This design was run with modified .lib files in place of the original ASAP7 PDK's. Gate delays, capacitances and power were changed (see the excerpt below), so these are not the results of the original ASAP7. The PDK's .lef, .gds and wire RC files are unchanged.

--- src/rtl/fetch_hazard_ctrl_pkg.sv ---
// Purpose: shared types and constants for the fetch hazard controller.
// Latency: n/a (declarations only).
// Backpressure: n/a.
package fetch_ctrl_pkg;

    typedef enum logic [1:0] {
        ST_RUN        = 2'd0,
        ST_LOAD_STALL = 2'd1,
        ST_FLUSH      = 2'd2,
        ST_MEM_WAIT   = 2'd3
    } state_t;

    // ori $0,$0,0 -- the bubble instruction fed to ID when nop_sel_out=1
    localparam logic [31:0] NOP_INSTR = 32'h34000000;
    localparam logic [4:0]  REG_ZERO  = 5'd0;

    // True when an ID source operand is read and names the EX load target.
    function automatic logic reg_match(input logic       used,
                                       input logic [4:0] src,
                                       input logic [4:0] dst);
        return used && (src == dst);
    endfunction

endpackage

--- src/rtl/fetch_hazard_ctrl_if.sv ---
// Purpose: bundle of pipeline-status inputs and fetch-control outputs.
// Latency: n/a (wires only).
// Backpressure: n/a; imem_ready_in is the only stall source from memory.
// Modports: master = pipeline/datapath side, slave = controller side.
interface fetch_hazard_ctrl_if;
    logic [4:0] rs_in;
    logic [4:0] rt_in;
    logic       uses_rs_in;
    logic       uses_rt_in;
    logic       ex_load_in;
    logic [4:0] ex_rt_in;
    logic       redirect_in;
    logic       imem_ready_in;
    logic       pc_en_out;
    logic       pc_redirect_sel_out;
    logic       ifid_en_out;
    logic       nop_sel_out;
    logic       flush_out;
    logic [1:0] state_out;

    modport master (
        output rs_in, rt_in, uses_rs_in, uses_rt_in, ex_load_in, ex_rt_in,
               redirect_in, imem_ready_in,
        input  pc_en_out, pc_redirect_sel_out, ifid_en_out, nop_sel_out,
               flush_out, state_out
    );

    modport slave (
        input  rs_in, rt_in, uses_rs_in, uses_rt_in, ex_load_in, ex_rt_in,
               redirect_in, imem_ready_in,
        output pc_en_out, pc_redirect_sel_out, ifid_en_out, nop_sel_out,
               flush_out, state_out
    );
endinterface

--- src/rtl/fetch_hazard_ctrl_sat_counter.sv ---
// Purpose: W-bit event counter that sticks at all-ones.
// Latency: count reflects inc one cycle later.
// Backpressure: none; inc is sampled every cycle.
// Ports: clk, reset (async active-low clear), inc, count.
module sat_counter #(
    parameter int W = 16
) (
    input  logic         clk,
    input  logic         reset,
    input  logic         inc,
    output logic [W-1:0] count
);
    always_ff @(posedge clk or negedge reset) begin
        if (!reset) begin
            count <= '0;
        end else if (inc && (count != '1)) begin
            count <= count + W'(1);
        end
    end
endmodule

--- src/rtl/fetch_hazard_ctrl.sv ---
// Purpose: fetch-stage sequencer -- PC enable/redirect, IF/ID enable, NOP mux, flush.
// Latency: Mealy outputs, same cycle as the inputs; state advances on clk.
// Backpressure: stalls PC and IF/ID on imem_ready_in=0 and on load-use hazards.
// Ports: clk, reset (async active-low), ctrl (fetch_hazard_ctrl_if.slave);
//        with FETCH_HAZARD_PERF_EN defined also stall_cnt_out, flush_cnt_out.
module fetch_hazard_ctrl
    import fetch_ctrl_pkg::*;
#(
    parameter int FLUSH_CYCLES      = 1,
    parameter int LOAD_STALL_CYCLES = 1
`ifdef FETCH_HAZARD_PERF_EN
    ,
    parameter int CNT_W             = 16
`endif
) (
    input  logic                clk,
    input  logic                reset,
    fetch_hazard_ctrl_if.slave  ctrl
`ifdef FETCH_HAZARD_PERF_EN
    ,
    output logic [CNT_W-1:0]    stall_cnt_out,
    output logic [CNT_W-1:0]    flush_cnt_out
`endif
);
    localparam logic [2:0] FLUSH_LD = 3'(FLUSH_CYCLES);
    // The RUN cycle that detects the hazard is itself the first stall cycle.
    localparam logic [2:0] STALL_LD = 3'(LOAD_STALL_CYCLES - 1);

    state_t     state, state_nxt;
    logic [2:0] cnt, cnt_nxt;
    logic       hazard;
    logic       pc_en, pc_sel, ifid_en, nop_sel, flush;

    always_comb begin
        hazard = ctrl.ex_load_in && (ctrl.ex_rt_in != REG_ZERO) &&
                 (reg_match(ctrl.uses_rs_in, ctrl.rs_in, ctrl.ex_rt_in) ||
                  reg_match(ctrl.uses_rt_in, ctrl.rt_in, ctrl.ex_rt_in));

        pc_en     = 1'b0;
        pc_sel    = 1'b0;
        ifid_en   = 1'b0;
        nop_sel   = 1'b1;
        flush     = 1'b0;
        state_nxt = state;
        cnt_nxt   = cnt;

        if (!reset) begin
            // Outputs are forced while reset is low so the bubble is visible
            // even before the first clock edge.
            flush = 1'b1;
        end else if (ctrl.redirect_in) begin
            // Target is on the datapath now; load it regardless of imem.
            pc_en     = 1'b1;
            pc_sel    = 1'b1;
            ifid_en   = 1'b1;
            flush     = 1'b1;
            state_nxt = ST_FLUSH;
            cnt_nxt   = FLUSH_LD;
        end else if (state == ST_LOAD_STALL) begin
            // PC is frozen, so imem_ready_in is irrelevant here.
            if (cnt == 3'd1) state_nxt = ST_RUN;
            else             cnt_nxt   = cnt - 3'd1;
        end else if (state == ST_FLUSH) begin
            pc_en   = ctrl.imem_ready_in;
            ifid_en = 1'b1;
            flush   = 1'b1;
            if (ctrl.imem_ready_in) begin
                if (cnt == 3'd1) state_nxt = ST_RUN;
                else             cnt_nxt   = cnt - 3'd1;
            end
        end else if (!ctrl.imem_ready_in) begin
            // RUN or MEM_WAIT without data: wait, hazard re-checked later.
            state_nxt = ST_MEM_WAIT;
        end else if (hazard) begin
            // RUN, or the MEM_WAIT cycle in which data arrives.
            if (LOAD_STALL_CYCLES == 1) begin
                state_nxt = ST_RUN;
            end else begin
                state_nxt = ST_LOAD_STALL;
                cnt_nxt   = STALL_LD;
            end
        end else begin
            pc_en     = 1'b1;
            ifid_en   = 1'b1;
            nop_sel   = 1'b0;
            state_nxt = ST_RUN;
        end
    end

    always_ff @(posedge clk or negedge reset) begin
        if (!reset) begin
            state <= ST_FLUSH;
            cnt   <= FLUSH_LD;
        end else begin
            state <= state_nxt;
            cnt   <= cnt_nxt;
        end
    end

    assign ctrl.pc_en_out           = pc_en;
    assign ctrl.pc_redirect_sel_out = pc_sel;
    assign ctrl.ifid_en_out         = ifid_en;
    assign ctrl.nop_sel_out         = nop_sel;
    assign ctrl.flush_out           = flush;
    assign ctrl.state_out           = state;

`ifdef FETCH_HAZARD_PERF_EN
    sat_counter #(.W(CNT_W)) u_stall_cnt (
        .clk   (clk),
        .reset (reset),
        .inc   (~pc_en),
        .count (stall_cnt_out)
    );

    sat_counter #(.W(CNT_W)) u_flush_cnt (
        .clk   (clk),
        .reset (reset),
        .inc   (ctrl.redirect_in),
        .count (flush_cnt_out)
    );
`endif
endmodule

--- src/flat_wrapper.sv ---
// flat-port wrapper written by rule: the top's interface ports become plain ports
module fetch_hazard_ctrl_flat import fetch_ctrl_pkg::*;
#(
    parameter int FLUSH_CYCLES      = 1,
    parameter int LOAD_STALL_CYCLES = 1

)
  (clk, reset, ctrl_rs_in, ctrl_rt_in, ctrl_uses_rs_in, ctrl_uses_rt_in, ctrl_ex_load_in, ctrl_ex_rt_in, ctrl_redirect_in, ctrl_imem_ready_in, ctrl_pc_en_out, ctrl_pc_redirect_sel_out, ctrl_ifid_en_out, ctrl_nop_sel_out, ctrl_flush_out, ctrl_state_out);
  fetch_hazard_ctrl_if ctrl_i ();
  input  logic clk;
  input  logic reset;
  input wire logic [$bits(ctrl_i.rs_in)-1:0] ctrl_rs_in;
  input wire logic [$bits(ctrl_i.rt_in)-1:0] ctrl_rt_in;
  input wire logic [$bits(ctrl_i.uses_rs_in)-1:0] ctrl_uses_rs_in;
  input wire logic [$bits(ctrl_i.uses_rt_in)-1:0] ctrl_uses_rt_in;
  input wire logic [$bits(ctrl_i.ex_load_in)-1:0] ctrl_ex_load_in;
  input wire logic [$bits(ctrl_i.ex_rt_in)-1:0] ctrl_ex_rt_in;
  input wire logic [$bits(ctrl_i.redirect_in)-1:0] ctrl_redirect_in;
  input wire logic [$bits(ctrl_i.imem_ready_in)-1:0] ctrl_imem_ready_in;
  output wire logic [$bits(ctrl_i.pc_en_out)-1:0] ctrl_pc_en_out;
  output wire logic [$bits(ctrl_i.pc_redirect_sel_out)-1:0] ctrl_pc_redirect_sel_out;
  output wire logic [$bits(ctrl_i.ifid_en_out)-1:0] ctrl_ifid_en_out;
  output wire logic [$bits(ctrl_i.nop_sel_out)-1:0] ctrl_nop_sel_out;
  output wire logic [$bits(ctrl_i.flush_out)-1:0] ctrl_flush_out;
  output wire logic [$bits(ctrl_i.state_out)-1:0] ctrl_state_out;
  assign ctrl_i.rs_in = ctrl_rs_in;
  assign ctrl_i.rt_in = ctrl_rt_in;
  assign ctrl_i.uses_rs_in = ctrl_uses_rs_in;
  assign ctrl_i.uses_rt_in = ctrl_uses_rt_in;
  assign ctrl_i.ex_load_in = ctrl_ex_load_in;
  assign ctrl_i.ex_rt_in = ctrl_ex_rt_in;
  assign ctrl_i.redirect_in = ctrl_redirect_in;
  assign ctrl_i.imem_ready_in = ctrl_imem_ready_in;
  assign ctrl_pc_en_out = ctrl_i.pc_en_out;
  assign ctrl_pc_redirect_sel_out = ctrl_i.pc_redirect_sel_out;
  assign ctrl_ifid_en_out = ctrl_i.ifid_en_out;
  assign ctrl_nop_sel_out = ctrl_i.nop_sel_out;
  assign ctrl_flush_out = ctrl_i.flush_out;
  assign ctrl_state_out = ctrl_i.state_out;
  fetch_hazard_ctrl #(.FLUSH_CYCLES(FLUSH_CYCLES), .LOAD_STALL_CYCLES(LOAD_STALL_CYCLES)) u_core (.clk(clk), .reset(reset), .ctrl(ctrl_i));
endmodule
--- config.mk ---
export PLATFORM = asap7
export DESIGN_NAME = fetch_hazard_ctrl_flat
export DESIGN_NICKNAME = d
export VERILOG_FILES = /design/src/rtl/fetch_hazard_ctrl_pkg.sv /design/src/rtl/fetch_hazard_ctrl_if.sv /design/src/rtl/fetch_hazard_ctrl_sat_counter.sv /design/src/rtl/fetch_hazard_ctrl.sv /design/src/flat_wrapper.sv
export SDC_FILE = /design/constraint.sdc
export NUM_CORES = 1
export LEC_CHECK = 0
export ABC_AREA = 1
export BUFFER_PORTS_ARGS = -buffer_cell BUFx2_ASAP7_75t_R
export CORE_AREA = 1 1 5.6 5.8
export CORNER = TC
export DETAILED_ROUTE_END_ITERATION = 7
export DIE_AREA = 0 0 6.6 6.8
export PLACE_DENSITY = 0.75
export SKIP_CTS_REPAIR_TIMING = 1
export SLEW_MARGIN = 20
export SYNTH_ARGS = -nofsm -noshare
export SYNTH_HDL_FRONTEND = slang
export SYNTH_SLANG_ARGS = --single-unit
export TC_NLDM_LIB_FILES = /design/modified/asap7sc7p5t_AO_RVT_TT_nldm_211120.lib /design/modified/asap7sc7p5t_INVBUF_RVT_TT_nldm_220122.lib /design/modified/asap7sc7p5t_OA_RVT_TT_nldm_211120.lib /design/modified/asap7sc7p5t_SIMPLE_RVT_TT_nldm_211120.lib /design/modified/asap7sc7p5t_SEQ_RVT_TT_nldm_220123.lib
--- constraint.sdc ---
# times in ps, capacitances in fF
create_clock -name clk -period 280 [get_ports clk]
set_clock_uncertainty 5 [all_clocks]
set_input_delay 28 -clock clk [delete_from_list [all_inputs] [get_ports clk]]
set_output_delay 28 -clock clk [all_outputs]
set_load 1 [all_outputs]
--- asap7_excerpts/config.mk ---
# Excerpt of asap7/config.mk
# The design's config.mk overrides what is set with ?=.
export DONT_USE_CELLS          = *x1p*_ASAP7* *xp*_ASAP7*
export DONT_USE_CELLS          += SDF* ICG*
export MIN_ROUTING_LAYER       ?= M2
export MIN_CLK_ROUTING_LAYER   ?= M4
export MAX_ROUTING_LAYER       ?= M7
--- asap7_excerpts/tech.lef ---
# Excerpt of asap7/lef/asap7_tech_1x_201209.lef
LAYER M1
  TYPE ROUTING ;
  DIRECTION VERTICAL ;
  PITCH 0.036 ;
  WIDTH 0.018 ;
END M1
LAYER M2
  TYPE ROUTING ;
  DIRECTION HORIZONTAL ;
  WIDTH 0.018 ;
  PITCH 0.045 0.036 ;
END M2
LAYER M3
  TYPE ROUTING ;
  DIRECTION VERTICAL ;
  PITCH 0.036 ;
  WIDTH 0.018 ;
END M3
LAYER M4
  TYPE ROUTING ;
  DIRECTION HORIZONTAL ;
  PITCH 0.048 ;
  WIDTH 0.024 ;
END M4
LAYER M5
  TYPE ROUTING ;
  DIRECTION VERTICAL ;
  PITCH 0.048 ;
  WIDTH 0.024 ;
END M5
LAYER M6
  TYPE ROUTING ;
  DIRECTION HORIZONTAL ;
  PITCH 0.064 ;
  WIDTH 0.032 ;
END M6
LAYER M7
  TYPE ROUTING ;
  DIRECTION VERTICAL ;
  PITCH 0.064 ;
  WIDTH 0.032 ;
  TYPE ROUTING ;
  DIRECTION VERTICAL ;
END M7
# Excerpt of asap7/lef/asap7sc7p5t_28_R_1x_220121a.lef
SITE asap7sc7p5t
  CLASS CORE ;
  SIZE 0.054 BY 0.270 ;
END asap7sc7p5t
--- asap7_excerpts/setRC.tcl ---
# Excerpt of asap7/setRC.tcl
# Resistance in kohm and capacitance in fF, per um of wire. Final timing uses extracted values instead.
set_layer_rc -layer M2 -resistance 4.62311E-02 -capacitance 1.84542E-01
set_layer_rc -layer M3 -resistance 3.63251E-02 -capacitance 1.53955E-01
set_layer_rc -layer M4 -resistance 2.03083E-02 -capacitance 1.89434E-01
set_layer_rc -layer M5 -resistance 1.93005E-02 -capacitance 1.71593E-01
set_layer_rc -layer M6 -resistance 1.18619E-02 -capacitance 1.76146E-01
set_layer_rc -layer M7 -resistance 1.25311E-02 -capacitance 1.47030E-01
set_wire_rc -signal -resistance 3.23151E-02 -capacitance 1.73323E-01
set_wire_rc -clock -resistance 5.13971E-02 -capacitance 1.44549E-01
--- asap7_excerpts/modified/cells.lib ---
/* modified .lib: these are not the original PDK's values */
/* Excerpt of the modified library that the flow read. Cells: for some kinds of gate, the type with
   the most total area after synthesis (run 1). Some cells of the worst setup path after synthesis
   (run 1) are included. Delay tables are given for some arcs of that path, cut to the rows and
   columns near its slews and loads. Of an arc's conditions, only those that set its delay on the
   path are kept. Further tables are examples, with their first few index points only. All files
   have the units and conditions of the first. Other cells, attributes and tables are omitted. */
/* /design/modified/asap7sc7p5t_AO_RVT_TT_nldm_211120.lib (modified) */
library (asap7sc7p5t_AO_RVT_TT_nldm_211120) {
  delay_model : table_lookup;
  capacitive_load_unit (1,ff);
  leakage_power_unit : "1pW";
  time_unit : "1ps";
  voltage_unit : "1V";
  nom_voltage : 0.7;
  lu_table_template (delay_template_7x7_x1) {
    variable_1 : input_net_transition;
    variable_2 : total_output_net_capacitance;
  }
  cell (AO21x1_ASAP7_75t_R) {
    area : 0.08748;
    leakage_power () {
      value : 149.24;
    }
    pin (Y) {
      direction : output;
      function : "(A1 * A2) + (B)";
      max_capacitance : 46.08;
      timing () {
        related_pin : "B";
        timing_sense : positive_unate;
        timing_type : combinational;
        when : "(!A1 * A2)";
        cell_fall (delay_template_7x7_x1) {
          index_1 ("10, 20");
          index_2 ("0.72, 1.44");
          values ( \
            "16.3232, 18.5813", \
            "18.2169, 20.46" \
          );
        }
      }
    }
    pin (A1) {
      direction : input;
      capacitance : 0.600507;
      rise_capacitance : 0.600507;
      fall_capacitance : 0.591277;
    }
    pin (A2) {
      direction : input;
      capacitance : 0.615622;
      rise_capacitance : 0.615622;
      fall_capacitance : 0.615179;
    }
    pin (B) {
      direction : input;
      capacitance : 0.616396;
      rise_capacitance : 0.609671;
      fall_capacitance : 0.616396;
    }
  }
}
/* /design/modified/asap7sc7p5t_INVBUF_RVT_TT_nldm_220122.lib (modified) */
library (asap7sc7p5t_INVBUF_RVT_TT_nldm_211120) {
  lu_table_template (delay_template_7x7_x1) {
    variable_1 : input_net_transition;
    variable_2 : total_output_net_capacitance;
  }
  cell (INVx1_ASAP7_75t_R) {
    area : 0.04374;
    leakage_power () {
      value : 60.3674;
    }
    pin (Y) {
      direction : output;
      function : "!A";
      max_capacitance : 46.08;
    }
    pin (A) {
      direction : input;
      capacitance : 0.638526;
      rise_capacitance : 0.638526;
      fall_capacitance : 0.638236;
    }
  }
  cell (INVx4_ASAP7_75t_R) {
    area : 0.08748;
    pin (Y) {
      direction : output;
      function : "!A";
      max_capacitance : 184.32;
      timing () {
        related_pin : "A";
        timing_sense : negative_unate;
        timing_type : combinational;
        cell_rise (delay_template_7x7_x1) {
          index_1 ("10, 20, 40, 80");
          index_2 ("2.88, 5.76, 11.52");
          values ( \
            "8.45519, 11.4156, 17.2191", \
            "11.253, 15.0991, 21.1721", \
            "15.1137, 20.4086, 28.3089", \
            "20.3342, 27.591, 38.618" \
          );
        }
      }
    }
    pin (A) {
      direction : input;
      capacitance : 2.40654;
      rise_capacitance : 2.40618;
      fall_capacitance : 2.40654;
    }
  }
}
/* /design/modified/asap7sc7p5t_OA_RVT_TT_nldm_211120.lib (modified) */
library (asap7sc7p5t_OA_RVT_TT_nldm_211120) {
  lu_table_template (delay_template_7x7_x1) {
    variable_1 : input_net_transition;
    variable_2 : total_output_net_capacitance;
  }
  cell (OAI21x1_ASAP7_75t_R) {
    area : 0.11664;
    leakage_power () {
      value : 336.204;
    }
    pin (Y) {
      direction : output;
      function : "(!A1 * !A2) + (!B)";
      max_capacitance : 46.08;
      timing () {
        related_pin : "A1";
        timing_sense : negative_unate;
        timing_type : combinational;
        cell_rise (delay_template_7x7_x1) {
          index_1 ("5, 10");
          index_2 ("0.72, 1.44, 2.88");
          values ( \
            "10.7449, 13.7087, 19.5907", \
            "12.3225, 15.3161, 21.2352" \
          );
        }
      }
    }
    pin (A1) {
      direction : input;
      capacitance : 1.23476;
      rise_capacitance : 1.23476;
      fall_capacitance : 1.21773;
    }
    pin (A2) {
      direction : input;
      capacitance : 1.05727;
      rise_capacitance : 1.05727;
      fall_capacitance : 1.05719;
    }
    pin (B) {
      direction : input;
      capacitance : 1.38827;
      rise_capacitance : 1.38589;
      fall_capacitance : 1.38827;
    }
  }
}
/* /design/modified/asap7sc7p5t_SIMPLE_RVT_TT_nldm_211120.lib (modified) */
library (asap7sc7p5t_SIMPLE_RVT_TT_nldm_211120) {
  lu_table_template (delay_template_7x7_x1) {
    variable_1 : input_net_transition;
    variable_2 : total_output_net_capacitance;
  }
  power_lut_template (power_template_7x7_x1) {
    variable_1 : input_transition_time;
    variable_2 : total_output_net_capacitance;
  }
  cell (NAND2x2_ASAP7_75t_R) {
    area : 0.1458;
    pin (Y) {
      direction : output;
      function : "(!A) + (!B)";
      max_capacitance : 92.16;
      timing () {
        related_pin : "A";
        timing_sense : negative_unate;
        timing_type : combinational;
        cell_fall (delay_template_7x7_x1) {
          index_1 ("5, 10, 20, 40");
          index_2 ("2.88, 5.76");
          values ( \
            "7.83706, 11.2537", \
            "8.93546, 12.3652", \
            "10.6881, 14.3725", \
            "13.2693, 17.6007" \
          );
        }
      }
    }
    pin (A) {
      direction : input;
      capacitance : 1.82595;
      rise_capacitance : 1.82595;
      fall_capacitance : 1.75516;
    }
    pin (B) {
      direction : input;
      capacitance : 1.93754;
      rise_capacitance : 1.93623;
      fall_capacitance : 1.93754;
    }
  }
  cell (NAND3x1_ASAP7_75t_R) {
    area : 0.16038;
    leakage_power () {
      value : 135.704;
    }
    pin (Y) {
      direction : output;
      function : "(!A) + (!B) + (!C)";
      max_capacitance : 46.08;
    }
    pin (A) {
      direction : input;
      capacitance : 1.2289;
      rise_capacitance : 1.22787;
      fall_capacitance : 1.2289;
    }
    pin (B) {
      direction : input;
      capacitance : 1.19731;
      rise_capacitance : 1.19731;
      fall_capacitance : 1.14681;
    }
    pin (C) {
      direction : input;
      capacitance : 1.1476;
      rise_capacitance : 1.1476;
      fall_capacitance : 1.09233;
    }
  }
  cell (NOR2x1_ASAP7_75t_R) {
    area : 0.08748;
    leakage_power () {
      value : 93.5516;
    }
    pin (Y) {
      direction : output;
      function : "(!A * !B)";
      max_capacitance : 46.08;
      timing () {
        related_pin : "A";
        timing_sense : negative_unate;
        timing_type : combinational;
        cell_rise (delay_template_7x7_x1) {
          index_1 ("5, 10");
          index_2 ("0.72, 1.44");
          values ( \
            "6.45732, 8.40936", \
            "7.50346, 9.4709" \
          );
        }
      }
      internal_power () {
        related_pin : "B";
        rise_power (power_template_7x7_x1) {
          index_1 ("5, 10, 20");
          index_2 ("0.72, 1.44");
          values ( \
            "0.25317, 0.258132", \
            "0.245144, 0.252778", \
            "0.239632, 0.243701" \
          );
        }
      }
    }
    pin (A) {
      direction : input;
      capacitance : 1.12152;
      rise_capacitance : 1.07939;
      fall_capacitance : 1.12152;
    }
    pin (B) {
      direction : input;
      capacitance : 1.13924;
      rise_capacitance : 1.13924;
      fall_capacitance : 1.13648;
    }
  }
  cell (OR3x1_ASAP7_75t_R) {
    area : 0.08748;
    leakage_power () {
      value : 150.155;
    }
    pin (Y) {
      direction : output;
      function : "(A) + (B) + (C)";
      max_capacitance : 46.08;
      timing () {
        related_pin : "A";
        timing_sense : positive_unate;
        timing_type : combinational;
        cell_rise (delay_template_7x7_x1) {
          index_1 ("5, 10, 20");
          index_2 ("0.72, 1.44, 2.88");
          values ( \
            "11.309, 13.9102, 18.8536", \
            "12.7333, 15.3297, 20.2808", \
            "15.1771, 17.7797, 22.7363" \
          );
        }
      }
    }
    pin (A) {
      direction : input;
      capacitance : 0.455462;
      rise_capacitance : 0.455462;
      fall_capacitance : 0.453847;
    }
    pin (B) {
      direction : input;
      capacitance : 0.425858;
      rise_capacitance : 0.417142;
      fall_capacitance : 0.425858;
    }
    pin (C) {
      direction : input;
      capacitance : 0.426078;
      rise_capacitance : 0.416549;
      fall_capacitance : 0.426078;
    }
  }
  cell (TIEHIx1_ASAP7_75t_R) {
    area : 0.04374;
    leakage_power () {
      value : 1.48185;
    }
    pin (H) {
      direction : output;
      function : "1";
    }
  }
  cell (XOR2x2_ASAP7_75t_R) {
    area : 0.16038;
    leakage_power () {
      value : 504.912;
    }
    pin (Y) {
      direction : output;
      function : "(A * !B) + (!A * B)";
      max_capacitance : 92.16;
      timing () {
        related_pin : "A";
        timing_sense : positive_unate;
        timing_type : combinational;
        when : "!B";
        cell_rise (delay_template_7x7_x1) {
          index_1 ("5, 10");
          index_2 ("1.44, 2.88");
          values ( \
            "17.47, 20.4328", \
            "18.3848, 21.3456" \
          );
        }
      }
      internal_power () {
        related_pin : "B";
        when : "!A";
        rise_power (power_template_7x7_x1) {
          index_1 ("5, 10");
          index_2 ("1.44, 2.88, 5.76");
          values ( \
            "0.211923, 0.218551, 0.227023", \
            "0.208924, 0.215917, 0.224507" \
          );
        }
      }
    }
    pin (A) {
      direction : input;
      capacitance : 0.699836;
      rise_capacitance : 0.637752;
      fall_capacitance : 0.699836;
    }
    pin (B) {
      direction : input;
      capacitance : 0.738744;
      rise_capacitance : 0.738744;
      fall_capacitance : 0.732896;
    }
  }
}
/* /design/modified/asap7sc7p5t_SEQ_RVT_TT_nldm_220123.lib (modified) */
library (asap7sc7p5t_SEQ_RVT_TT_nldm_220123) {
  lu_table_template (delay_template_7x7) {
    variable_1 : input_net_transition;
    variable_2 : total_output_net_capacitance;
  }
  power_lut_template (passive_power_template_7x1) {
    variable_1 : input_transition_time;
  }
  cell (DFFASRHQNx1_ASAP7_75t_R) {
    area : 0.37908;
    leakage_power () {
      value : 608.851;
    }
    pin (QN) {
      direction : output;
      function : "IQN";
      max_capacitance : 46.08;
      timing () {
        related_pin : "CLK";
        timing_sense : non_unate;
        timing_type : rising_edge;
        cell_fall (delay_template_7x7) {
          index_1 ("5, 10");
          index_2 ("2.88, 5.76, 11.52");
          values ( \
            "45.0348, 54.0324, 68.5142", \
            "46.1934, 55.1909, 69.676" \
          );
        }
      }
    }
    pin (CLK) {
      direction : input;
      capacitance : 0.393464;
      rise_capacitance : 0.393464;
      fall_capacitance : 0.391932;
      internal_power () {
        when : "(!D * !RESETN * !SETN * !QN)";
        rise_power (passive_power_template_7x1) {
          index_1 ("5, 10");
          values ( \
            "0.299056, 0.295801" \
          );
        }
      }
    }
    pin (D) {
      direction : input;
      capacitance : 0.477427;
      rise_capacitance : 0.477427;
      fall_capacitance : 0.474942;
    }
    pin (RESETN) {
      direction : input;
      capacitance : 0.628821;
      rise_capacitance : 0.628821;
      fall_capacitance : 0.626725;
    }
    pin (SETN) {
      direction : input;
      capacitance : 0.917532;
      rise_capacitance : 0.915654;
      fall_capacitance : 0.917532;
    }
    ff (IQN,IQNN) {
      clear : "!SETN";
      clocked_on : "CLK";
      next_state : "!D";
      preset : "!RESETN";
    }
  }
}
Results with the modified .lib:
* Yosys cells after proc, flatten, opt, wreduce, memory -nomap -nowiden
Cells that the tools add are included.
Widths: inputs -> output; s select.
** Storage, ports and cells
- Bits in latches :: 0
- Bits in read-only memories :: 0
- Input port bits :: 22
- Output and inout bits :: 7
- Bits in writable memories :: 0
- Bits in registers :: 5
- Logic and storage cells :: 52
- Memories :: 0
** Cells by class
- Multipliers :: 0
- Muxes and demuxes :: 33
- $add $sub $neg :: 1
- Bitwise gates (word level) :: 0
- Equal/unequal tests :: 6
- Magnitude comparators :: 0
- Reductions and logical operators :: 10
- Divide/modulo/power cells :: 0
- Shifts and indexed selects :: 0
** Operators with widths (count)
- $mux 1 :: 22
- $mux 3 :: 5
- $mux 2 :: 6
- $eq 5x5->1 :: 2
- $reduce_bool 3->1 :: 2
- $reduce_bool 5->1 :: 1
- $logic_and 1x1->1 :: 4
- $ne 4x3->1 const B :: 1
- $eq 3x1->1 const B :: 1
- $reduce_and 3->1 :: 1
- $sub 3x1->3 const B :: 1
- $eq 2x1->1 const B :: 1
- $eq 2x2->1 const B :: 1
- $reduce_and 2->1 :: 1
- $logic_or 1x1->1 :: 1

* Depth between registers and ports, before layout
Gate-level depths: netlist (run 1).
- Depth in word-level cells :: 10
- Mapped depth :: 6
- Mapped depth without buffers :: 6

* Worst setup path before layout (run 1)
No wires, ideal clock.
- Kind :: reg2reg
- From :: register u_core.state[1], in the netlist u_core.ctrl.state_out[1]
- To :: register u_core.cnt[0]
- Setup slack :: 124.3 ps
- Library setup time :: 12.7 ps
- Period minus slack after synthesis :: 155.7 ps
- Arrival time :: 138.0 ps
- Data required time :: 262.3 ps
- Cell stages (with the launch flop) :: 7
- Path buffers :: 0
- Cells stage by stage :: DFFASRHQNx1 -> INVx4 -> AO21x2 -> AO21x2 -> NAND2x2 -> AO21x1 -> NAND2x1
** On the way
- Longest elaborated chain between the ends :: 3
- Elaborated cells between the ends (all ways) :: 7
- Those cells by class :: eq/ne: 2; mux: 2; reduce/logical: 3
** RTL lines
- start, declared :: line fetch_hazard_ctrl.sv:29 : state_t state, state_nxt;
- start signal, assigned :: line fetch_hazard_ctrl.sv:95 : state <= state_nxt;
- $eq 2x2->1 / $eq 2x1->1 (equally long branches) :: line fetch_hazard_ctrl.sv:63, fetch_hazard_ctrl.sv:59
- $reduce_bool 3->1 (no line) / $mux 3 (equally long branches)
- $reduce_and 3->1 (no line) / $mux 3 (equally long branches)
- end signal, assigned :: line fetch_hazard_ctrl.sv:96 : cnt <= cnt_nxt;
- end, declared :: line fetch_hazard_ctrl.sv:30 : logic [2:0] cnt, cnt_nxt;
Several ways; a longest one is shown, not always the timed one.
A chain may end at the register's enable or synchronous reset.

* Worst setup path after layout (run 1)
- From :: register u_core.state[1], in the netlist u_core.ctrl.state_out[1]
- To :: output ctrl_pc_en_out
** On the way
- Longest elaborated chain between the ends :: 5
- Elaborated cells between the ends (all ways) :: 6
- Those cells by class :: eq/ne: 2; mux: 4
** RTL lines
- $eq 2x2->1 :: line fetch_hazard_ctrl.sv:63 : end else if (state == ST_FLUSH) begin
- $mux 1 :: line fetch_hazard_ctrl.sv:63
- $mux 1 (*) :: line fetch_hazard_ctrl.sv:59 : end else if (state == ST_LOAD_STALL) begin
- $mux 1 (*) :: line fetch_hazard_ctrl.sv:51 : end else if (ctrl.redirect_in) begin
- $mux 1 (*) :: line fetch_hazard_ctrl.sv:47 : if (!reset) begin
- end, declared :: line flat_wrapper.sv:20 : output wire logic [$bits(ctrl_i.pc_en_out)-1:0] ctrl_pc_en_out;
Every way passes the cells marked *; elsewhere a longest branch is shown, timed or not.

* The excerpt's cells in the synthesized netlist (run 1)
** Cells by type
- DFFASRHQNx1 :: count 5, total area 1.895 µm²
- XOR2x2 :: count 11, total area 1.764 µm²
- NOR2x1 :: count 16, total area 1.400 µm²
- AO21x1 :: count 8, total area 0.700 µm²
- NAND3x1 :: count 3, total area 0.481 µm²
- INVx1 :: count 9, total area 0.394 µm²
- OR3x1 :: count 3, total area 0.262 µm²
- OAI21x1 :: count 2, total area 0.233 µm²
- NAND2x2 :: count 1, total area 0.146 µm²
- INVx4 :: count 1, total area 0.087 µm²
- TIEHIx1 :: count 1, total area 0.044 µm²
- other types (9) :: count 14, total area 1.473 µm²
- all cells :: count 74, total area 8.879 µm²

* Cell delays on the worst setup path before layout (run 1)
No wires, ideal clock.
** Launch
- Kind :: reg2reg
- Launch clock arrival :: 0.0 ps
** Arcs
- DFFASRHQNx1 :: pins CLK to QN, edge in and out rise to fall, input slew 0.0 ps, fanout 3, load 4.58 fF, cell delay 49.2 ps
- INVx4 :: pins A to Y, edge in and out fall to rise, input slew 32.8 ps, fanout 4, load 3.35 fF, cell delay 14.5 ps
- AO21x2 :: pins A1 to Y, edge in and out rise to rise, input slew 16.2 ps, fanout 3, load 2.97 fF, cell delay 19.7 ps
- AO21x2 :: pins A1 to Y, edge in and out rise to rise, input slew 13.9 ps, fanout 3, load 3.06 fF, cell delay 19.5 ps
- NAND2x2 :: pins A to Y, edge in and out rise to fall, input slew 13.9 ps, fanout 4, load 3.59 fF, cell delay 10.5 ps
- AO21x1 :: pins B to Y, edge in and out fall to fall, input slew 13.1 ps, fanout 1, load 0.94 fF, cell delay 17.6 ps
- NAND2x1 :: pins B to Y, edge in and out fall to rise, input slew 8.4 ps, fanout 1, load 0.48 fF, cell delay 7.0 ps
** At the end point
- Arrival time :: 138.0 ps
- Data required time :: 262.3 ps
- Setup slack :: 124.3 ps

Results with the modified .lib:
==> flow_summary.yaml, run 1 <==
outcome:
  status: "completed"
synth:
  yosys.area.top_type_share: 0.213
  synthCells: 74
  yosys.area.top_type: "DFFASRHQNx1"
  yosys_warnings: 1
  synth_area_um2: 8.88
  synth-seq-cells: 5
  ys_seq_area_frac: 0.213
  synth_area_per_cell_um2: 0.120
  yosys.cell_types.count: 20
  synthTopCellsByArea: "DFFASRHQNx1 21%, XOR2x2 20%, NOR2x1 16%, AO21x1 7.9%, NAND3x1 5.4%"
routing:
  wl_m4_um: 20
  vias: 714
  postRouteAntennaNets: 0
  first_iter_violations: 24
  drc_errors: 0
  routed_via_density: 4.92
  m2Wirelength_um: 58
  wl_m3_um: 84
  wirelength_um: 177
  wl_per_cell_um: 1.22
  dr.pass1.iters: 3
cells_and_area:
  instances_no_fill: 145
  fillers: 125
  final_cell_mix: "33 x BUFx2, 16 x NOR2x1, 11 x XOR2x2"
  synthToLayoutAreaGrowth_pct: 40.2
  nets: 134
  drive_gt1_frac: 0.486
  mostFrequentLayoutCell: "BUFx2"
  diodes: 0
critical_path:
  path_class: "register to output port"
  end_kind: "output port"
  worstSetupStartpointType: "register"
  reg2reg_slack_ps: 112
  r2r_cells: 6
  crit_path_max_fanout: 4
  r2r-start: "u_core.cnt[1]$_DFFE_PN0P_"
  cp.required_ps: 247
  cp_data_arrival_time_ps: 161
  worstReg2RegEnd: "u_core.cnt[2]$_DFFE_PN0P_"
global_route:
  grt_max_degree: 8
  grt_usage: 0.0544
  grt_overflow: 0
  grt_pass1_vias: 785
  grt_first_pass_wirelength_um: 299
pwr:
  irDropWorstVdd_mv: 3.66
  total_power_mw: 0.181
  p_leak_nw: 12.4
  powerDensity_mw_per_mm2: 14500
die:
  dieArea_um2: 44.9
  rows: 17
  core_um2: 20.8
  ios: 29
  start_util: 0.426
  die_w_um: 6.60
  die_h_um: 6.80
sta:
  slew_violations: 0
  holdWs_ps: 7.64
  setup_viol: 0
  rsz0062_at_grt: "no"
  finalHoldViolCount: 0
  worstMarginPinSlew_ps: 40.8
  max_freq_mhz: 5150
  max_slew_margin: 0.873
  period_share: 0.694
  min_period_ps: 194
  setup_tns_ps: 0
placement:
  routabilityCongestion: 0.474
  dp_cells: 140
  portBuffers: 28
  hpwl_um: 161
cts:
  clkSinkCount: 5
  cts-root-buf: "BUFx2"
  clkLatencyLatePin_ps: 27
  cts.clk_slew.worst_paths_ps: 9
  cts_tree: "built"
  cts_made_buffers: 3
  h-tree-depth: 1
  clockBufferDepth: 2
hold_path:
  min_path_type: "primary input to async pin"
flow_run:
  cap_violations: 0
-- per-stage QoR --
stage,util,setup slack (ps),instance area (um^2)
2_1_floorplan,-,124,9.05
3_3_place_gp,0.581,104,12.1
3_5_place_dp,0.581,103,12.1
4_1_cts,0.595,86.7,12.4
5_1_grt,0.598,81.0,12.5
6_report,0.598,85.8,12.5
-- synth_stat cells, drive strengths merged --
cell / count
OR3: 3
DFFASRHQN: 5
TIEHI: 1
XOR2: 11
OAI21: 2
OR2: 1
NOR2: 16
NOR3: 1
AO22: 1
NAND3: 3
AO21: 12
NAND2: 2
AOI22: 1
INV: 12
AOI21: 2
OA21: 1
-- power by group --
group | internal, mW | total (mW) | leakage, nW | switching, mW
registers | 0.0344 | 0.0450 | 1.77 | 0.0106
logic | 0.0598 | 0.105 | 10.4 | 0.0449
clock network | 0.0225 | 0.0310 | 0.306 | 0.00849
total | 0.117 | 0.181 | 12.4 | 0.0640
-- cell type report --
class	count	area (um^2)	share of cell area
multi-input combinational	56	6.34	0.509
timing repair buffer	29	2.11	0.170
sequential	5	1.90	0.152
tap	34	0.991	0.0796
inverter	12	0.598	0.0480
clock buffer	4	0.292	0.0234
tie	5	0.219	0.0176
-- worst max path at each step --
| stage | start | to |
|---|---|---|
| after CTS | u_core.ctrl.state_out[1]$_DFFE_PN1P_ | ctrl_ifid_en_out |
| after detailed placement | ctrl_ex_rt_in[0] | ctrl_pc_en_out |
| after global routing | u_core.ctrl.state_out[0]$_DFFE_PN0P_ | ctrl_pc_en_out |
| final | u_core.ctrl.state_out[1]$_DFFE_PN1P_ | ctrl_pc_en_out |
| after global placement | ctrl_ex_rt_in[0] | ctrl_pc_en_out |
| after floorplan | u_core.ctrl.state_out[1]$_DFFE_PN1P_ | u_core.cnt[0]$_DFFE_PN1P_ |
-- worst max-delay path, cell delays in order, from the launching register on --
cell and delay, ps:
DFFASRHQNx1 52, INVx4 13, OA21x2 30, AOI21x1 14, NOR2x1 8, BUFx2 15
-- registers in the layout, summed over array words and instances (netlist names) --
name	count
u_core.ctrl.state_out	2
u_core.cnt	3
-- logic make-up after synthesis --
logic type | synth area share
XOR/XNOR | 0.199
AO/OA/AOI/OAI | 0.220
flip-flops | 0.213
buffers and inverters | 0.0673
AND/OR/NAND/NOR | 0.296
other | 0.00493
-- metal layers --
layer / global-route usage / part of all wire / up-vias
M7: 0 / 0 / -
M6: 0 / 0 / 0
M5: 0.0352 / 0.079 / 0
M4: 0.0276 / 0.11 / 16
M3: 0.109 / 0.47 / 38
M2: 0.0968 / 0.33 / 355
M1: - / - / 305
Power figures use the tool's default switching activity.
==> run 2, diff against run 1 <==
--- a/config.mk
+++ b/config.mk
@@ -7,10 +7,10 @@
 export LEC_CHECK = 0
 export ABC_AREA = 1
 export BUFFER_PORTS_ARGS = -buffer_cell BUFx2_ASAP7_75t_R
-export CORE_AREA = 1 1 5.6 5.8
+export CORE_AREA = 1 1 5.7 5.9
 export CORNER = TC
 export DETAILED_ROUTE_END_ITERATION = 7
-export DIE_AREA = 0 0 6.6 6.8
+export DIE_AREA = 0 0 6.7 6.9
 export PLACE_DENSITY = 0.75
 export SKIP_CTS_REPAIR_TIMING = 1
 export SLEW_MARGIN = 20
==> constraint.sdc (replaced) <==
# times in ps, capacitances in fF
create_clock -name clk -period 175 [get_ports clk]
set_clock_uncertainty 5 [all_clocks]
set_input_delay 17.5 -clock clk [delete_from_list [all_inputs] [get_ports clk]]
set_output_delay 17.5 -clock clk [all_outputs]
set_load 1 [all_outputs]
Results with the modified .lib:
==> run 2 against run 1 <==
Clock-buffer cell count unchanged. Flip-flop and latch count unchanged. Setup slack got worse by 89 ps. Sequential share of layout area decreased by 0.84 points. Critical endpoint is now ctrl_ifid_en_out. Combinational power rose by 96%. The run now ends with setup timing unresolved. Largest power group unchanged. Routed wire length increased by 5.1%. Non-clock buffer count up 8. Sequential power increased by 46%. Clock power rose by 57%. Largest cell class unchanged. First-iteration DRC count fell by 50%. Register-to-register slack worse by 100 ps. Critical path depth unchanged.
==> flow_summary.yaml, run 2 (same netlist as run 1, synthesis figures left out) <==
outcome:
  status: "finished with violations"
  violations: "setup timing"
routing:
  first_iter_violations: 12
  drc_errors: 0
  wirelength_um: 186
  vias: 773
  wl_per_cell_um: 1.22
  routed_via_density: 5.05
  dr.pass1.iters: 2
  postRouteAntennaNets: 0
critical_path:
  path_buf_inv: 2
  cp_cell_sequence: "INVx4 -> OA21x2 -> AOI21x1 -> NOR2x1 -> BUFx3"
  worstSetupStartpointType: "register"
  slowest_stage: "DFFASRHQNx1"
  path_class: "register to output port"
  cpPeakStageDelay_ps: 49
  path_delay_family: "flip-flops"
  cp.required_ps: 153
  end_kind: "output port"
  crit_path_max_fanout: 4
  cp_data_arrival_time_ps: 156
die:
  start_util: 0.417
  rows: 17
  dieArea_um2: 46.2
  die_w_um: 6.70
  core_um2: 21.3
  die_h_um: 6.90
  ios: 29
cells_and_area:
  synthToLayoutAreaGrowth_pct: 48.4
  nets: 142
  final_cell_mix: "31 x BUFx2, 16 x NOR2x1, 11 x XOR2x2"
  mostFrequentLayoutCell: "BUFx2"
  final_cell_area_um2: 13.2
  diodes: 0
  drive_gt1_frac: 0.521
  largest_register_ffs: 3
  fillers: 138
  regArea_um2: 1.90
  largest_register: "u_core.cnt"
  multi_input_area_um2: 6.34
  fin_util: 0.618
sta:
  min_period_ps: 179
  worstMarginPinSlew_ps: 34.8
  slew_violations: 0
  rsz0062_at_grt: "yes"
  finalHoldViolCount: 0
  holdWs_ps: 6.18
  setup_tns_ps: -5.77
  max_freq_mhz: 5600
  max_slew_margin: 0.891
  setup_viol: 2
  setup_ws_ps: -3.53
  period_share: 1.02
cts:
  cts_tree: "built"
  clockBufferDepth: 2
  cts_made_buffers: 3
  cts.clk_slew.worst_paths_ps: 9
  h-tree-depth: 1
  clkSinkCount: 5
  cts-root-buf: "BUFx2"
  clkLatencyLatePin_ps: 27
pwr:
  powerDensity_mw_per_mm2: 24300
  total_power_mw: 0.321
  p_leak_nw: 13.8
  irDropWorstVdd_mv: 9.14
flow_run:
  cap_violations: 0
global_route:
  grt_overflow: 0
  grt_pass1_vias: 808
  grt_first_pass_wirelength_um: 315
  grt_usage: 0.0539
  grt_max_degree: 8
placement:
  hpwl_um: 165
  routabilityCongestion: 0.472
  portBuffers: 28
  placed_cell_area_um2: 12.3
hold_path:
  min_path_type: "primary input to async pin"
[run 2: changes by cell type in the layout (fill, tap and decap cells not counted), sizes merged]
cell  before  now
BUF       33   41
[run 2: area by class of cell]
| cell class | instances | share of cell area |
|---|---|---|
| inverter | 12 | 0.0454 |
| multi-input combinational | 56 | 0.481 |
| sequential | 5 | 0.144 |
| timing repair buffer | 37 | 0.216 |
| tap | 34 | 0.0752 |
| tie | 5 | 0.0166 |
| clock buffer | 4 | 0.0221 |
[run 2: metrics by stage]
stage / worst slack [ps] / instances
after global placement: 17.2 / 142
after CTS: -7.14 / 146
after floorplan: 19.3 / 78
final: -3.53 / 153
after detailed placement: 13.3 / 142
after global routing: -8.07 / 153
[run 2: per-layer routing]
layer	GRT usage	vias to the layer above	routed length, um
M7	0	-	0
M4	0.0321	21	17
M6	0	0	0
M2	0.0969	380	57
M3	0.101	51	89
M1	-	321	-
M5	0.0370	0	20
[run 2: final timing paths]
path                                                       from                                    to  slack [ps]  depth (start not counted)
setup / recovery           u_core.ctrl.state_out[1]$_DFFE_PN1P_                      ctrl_ifid_en_out          -4                          5
hold / removal                                            reset             u_core.cnt[0]$_DFFE_PN1P_           6                          3
setup reg to reg           u_core.ctrl.state_out[0]$_DFFE_PN0P_             u_core.cnt[0]$_DFFE_PN1P_           8                          7
hold reg to reg            u_core.ctrl.state_out[1]$_DFFE_PN1P_  u_core.ctrl.state_out[1]$_DFFE_PN1P_          55                          2
max in group asynchronous                                 reset  u_core.ctrl.state_out[1]$_DFFE_PN1P_         123                          4
min in group clk                               ctrl_redirect_in  u_core.ctrl.state_out[1]$_DFFE_PN1P_          13                          3
[run 2: tightest hold or removal path: stages]
cell and delay [ps]:
BUFx2 10, BUFx2 12, BUFx2 16
[run 2: power breakdown]
group	internal, mW	switching, mW
clock	0.0360	0.0127
combinational	0.124	0.0825
sequential	0.0550	0.0107
==> run 3, diff against run 2 <==
--- a/config.mk
+++ b/config.mk
@@ -11,10 +11,12 @@
 export CORNER = TC
 export DETAILED_ROUTE_END_ITERATION = 7
 export DIE_AREA = 0 0 6.7 6.9
-export PLACE_DENSITY = 0.75
+export PLACE_DENSITY = 0.77
 export SKIP_CTS_REPAIR_TIMING = 1
 export SLEW_MARGIN = 20
 export SYNTH_ARGS = -nofsm -noshare
 export SYNTH_HDL_FRONTEND = slang
+export SYNTH_HIERARCHICAL = 1
+export SYNTH_MINIMUM_KEEP_SIZE = 0
 export SYNTH_SLANG_ARGS = --single-unit
 export TC_NLDM_LIB_FILES = /design/modified/asap7sc7p5t_AO_RVT_TT_nldm_211120.lib /design/modified/asap7sc7p5t_INVBUF_RVT_TT_nldm_220122.lib /design/modified/asap7sc7p5t_OA_RVT_TT_nldm_211120.lib /design/modified/asap7sc7p5t_SIMPLE_RVT_TT_nldm_211120.lib /design/modified/asap7sc7p5t_SEQ_RVT_TT_nldm_220123.lib
Results with the modified .lib:
==> run 3 against run 2 <==
The flow still finishes with violations (setup timing). Total power grew 5.0%. Design area shrank 0.11%. Die area unchanged. Cell count decreased by 2.0%. Hold slack better by 4.7 ps. Non-clock buffer count fell by 4. Combinational power is 4% higher. First-iteration DRC count fell by 67%. Flip-flop and latch count did not move. Synthesized cell count rose by 4.1%. Largest cell class unchanged.
==> flow_summary.yaml, run 3 <==
outcome:
  status: "finished with violations"
  violations: "setup timing"
cts:
  cts-root-buf: "BUFx2"
  clkSinkCount: 5
  h-tree-depth: 1
  cts_made_buffers: 3
  cts_tree: "built"
  cts.clk_slew.worst_paths_ps: 9
  clkLatencyLatePin_ps: 27
  clockBufferDepth: 2
sta:
  rsz0062_at_grt: "yes"
  setup_ws_ps: -12.4
  min_period_ps: 187
  worstMarginPinSlew_ps: 42.2
  slew_violations: 0
  max_slew_margin: 0.868
  period_share: 1.07
  setup_viol: 6
  finalHoldViolCount: 0
  max_freq_mhz: 5340
routing:
  postRouteAntennaNets: 0
  first_iter_violations: 4
  wl_per_cell_um: 1.12
  vias: 737
  wirelength_um: 168
  dr.pass1.iters: 2
  wl_m4_um: 23
  m2Wirelength_um: 54
  wl_m3_um: 75
  routed_via_density: 4.91
  drc_errors: 0
die:
  die_w_um: 6.70
  start_util: 0.433
  dieArea_um2: 46.2
  core_um2: 21.3
  ios: 29
  die_h_um: 6.90
  rows: 17
global_route:
  use_m2: 0.0875
  grt_first_pass_wirelength_um: 282
  m3_usage: 0.0817
  grt_overflow: 0
  grt_max_degree: 9
  grt_usage: 0.0471
  grt.m4_usage: 0.0368
  grt.busiest_layer: "M2"
  grt_pass1_vias: 729
synth:
  yosys.area.top_type: "DFFASRHQNx1"
  async_flop_share: 1.00
  yosysMostFrequentCell: "NOR2x1"
  yosys.area.top_type_share: 0.205
  synth-seq-cells: 5
  synth_area_per_cell_um2: 0.120
  synthCells: 77
  yosys.cell_types.count: 24
  synthTopCellsByArea: "DFFASRHQNx1 21%, XOR2x2 19%, NOR2x1 15%, AO21x1 6.6%, NAND3x1 5.2%"
  synth_flop_cell: "DFFASRHQNx1"
  yosys_warnings: 33
  synth_area_um2: 9.23
  netlist_top_cells_count: "16 x NOR2x1, 11 x XOR2x2, 9 x INVx1, 7 x AO21x1, 5 x DFFASRHQNx1"
  ys_seq_area_frac: 0.205
critical_path:
  cp.required_ps: 153
  crit_path_max_fanout: 4
  r2r_cells: 7
  r2r-start: "u_core/ctrl.state_out[1]$_DFFE_PN1P_"
  cp_data_arrival_time_ps: 165
  worstReg2RegEnd: "u_core/cnt[1]$_DFFE_PN0P_"
  worstSetupStartpointType: "register"
  reg2reg_slack_ps: -4
  end_kind: "output port"
  path_class: "register to output port"
cells_and_area:
  fin_util: 0.618
  largest_register: "u_core/cnt"
  final_cell_mix: "31 x BUFx2, 16 x NOR2x1, 11 x XOR2x2"
  mostFrequentLayoutCell: "BUFx2"
  drive_gt1_frac: 0.534
  nets: 139
  largest_register_ffs: 3
  synthToLayoutAreaGrowth_pct: 42.7
  diodes: 0
hold_path:
  min_path_type: "primary input to async pin"
pwr:
  netSwitchingPower_mw: 0.117
  pwr-share-seq: 0.217
  irDropWorstVdd_mv: 10.8
  clkPwrFrac: 0.145
  total_power_mw: 0.337
  swShare: 0.346
  p_leak_nw: 13.8
  internal_power_mw: 0.220
  power_frac_comb: 0.638
  powerDensity_mw_per_mm2: 25600
placement:
  hpwl_um: 152
  portBuffers: 28
  routabilityCongestion: 0.460
flow_run:
  cap_violations: 0
run 3: cells by family after synthesis:
kind of cell,count (synthesis),share of synthesized area
flip-flops,5,0.205
AND/OR/NAND/NOR,31,0.333
AO/OA/AOI/OAI,15,0.171
other,1,0.00474
buffers and inverters,14,0.0948
XOR/XNOR,11,0.191
run 3: per-stage QoR:
stage | setup TNS (ps) | cell area, um^2 | hold slack, ps | worst slack [ps] | cells
finish | -37.8 | 13.2 | 10.8 | -12.4 | 150
global route | -72.8 | 13.2 | 11.4 | -18.2 | 150
CTS | -56.3 | 12.7 | -15.3 | -21.9 | 147
detailed placement | 0 | 12.4 | 14.1 | 7.63 | 143
global placement | 0 | 12.4 | 14.1 | 7.78 | 143
floorplan | 0 | 9.40 | -5.37 | 9.94 | 81
run 3: cell type report:
| type | count | area (um^2) |
|---|---|---|
| Fill cell | 126 | 8.15 |
| Multi-Input combinational cell | 57 | 6.63 |
| Timing Repair Buffer | 33 | 2.49 |
| Sequential cell | 5 | 1.90 |
| Tap cell | 34 | 0.991 |
| Inverter | 12 | 0.642 |
| Clock buffer | 4 | 0.292 |
| Tie cell | 5 | 0.219 |
run 3: per-layer routing:
| layer | share of wire | vias up |
|---|---|---|
| M7 | 0 | - |
| M6 | 0 | 0 |
| M5 | 0.095 | 0 |
| M4 | 0.14 | 19 |
| M3 | 0.45 | 45 |
| M2 | 0.32 | 360 |
| M1 | - | 313 |
run 3: how the worst max path moves through the flow:
stage          depth (start not counted)                                  from                                   end  slack (ps)
2_1_floorplan                          8  u_core/ctrl.state_out[1]$_DFFE_PN1P_             u_core/cnt[0]$_DFFE_PN1P_          10
3_3_place_gp                           7  u_core/ctrl.state_out[1]$_DFFE_PN1P_                        ctrl_pc_en_out           8
3_5_place_dp                           6  u_core/ctrl.state_out[1]$_DFFE_PN1P_  u_core/ctrl.state_out[0]$_DFFE_PN0P_           8
4_1_cts                                7  u_core/ctrl.state_out[1]$_DFFE_PN1P_                        ctrl_pc_en_out         -22
5_1_grt                                7  u_core/ctrl.state_out[1]$_DFFE_PN1P_                      ctrl_ifid_en_out         -18
6_report                               7  u_core/ctrl.state_out[1]$_DFFE_PN1P_                      ctrl_ifid_en_out         -12
run 3: critical path, cell delays in order (launching register included):
cell	delay, ps
DFFASRHQNx1	49
INVx5	14
NOR2x2	11
INVx4	7
AND2x4	20
AOI21x1	13
NOR2x1	8
BUFx3	14
run 3: power by group through the flow:
stage                     Sequential [mW]  Combinational, mW  Clock [mW]
final                              0.0731              0.215      0.0488
after global routing               0.0739              0.224      0.0509
after CTS                          0.0726              0.205      0.0492
after detailed placement           0.0729              0.204           0
after global placement             0.0732              0.203           0
after floorplan                    0.0755              0.155           0
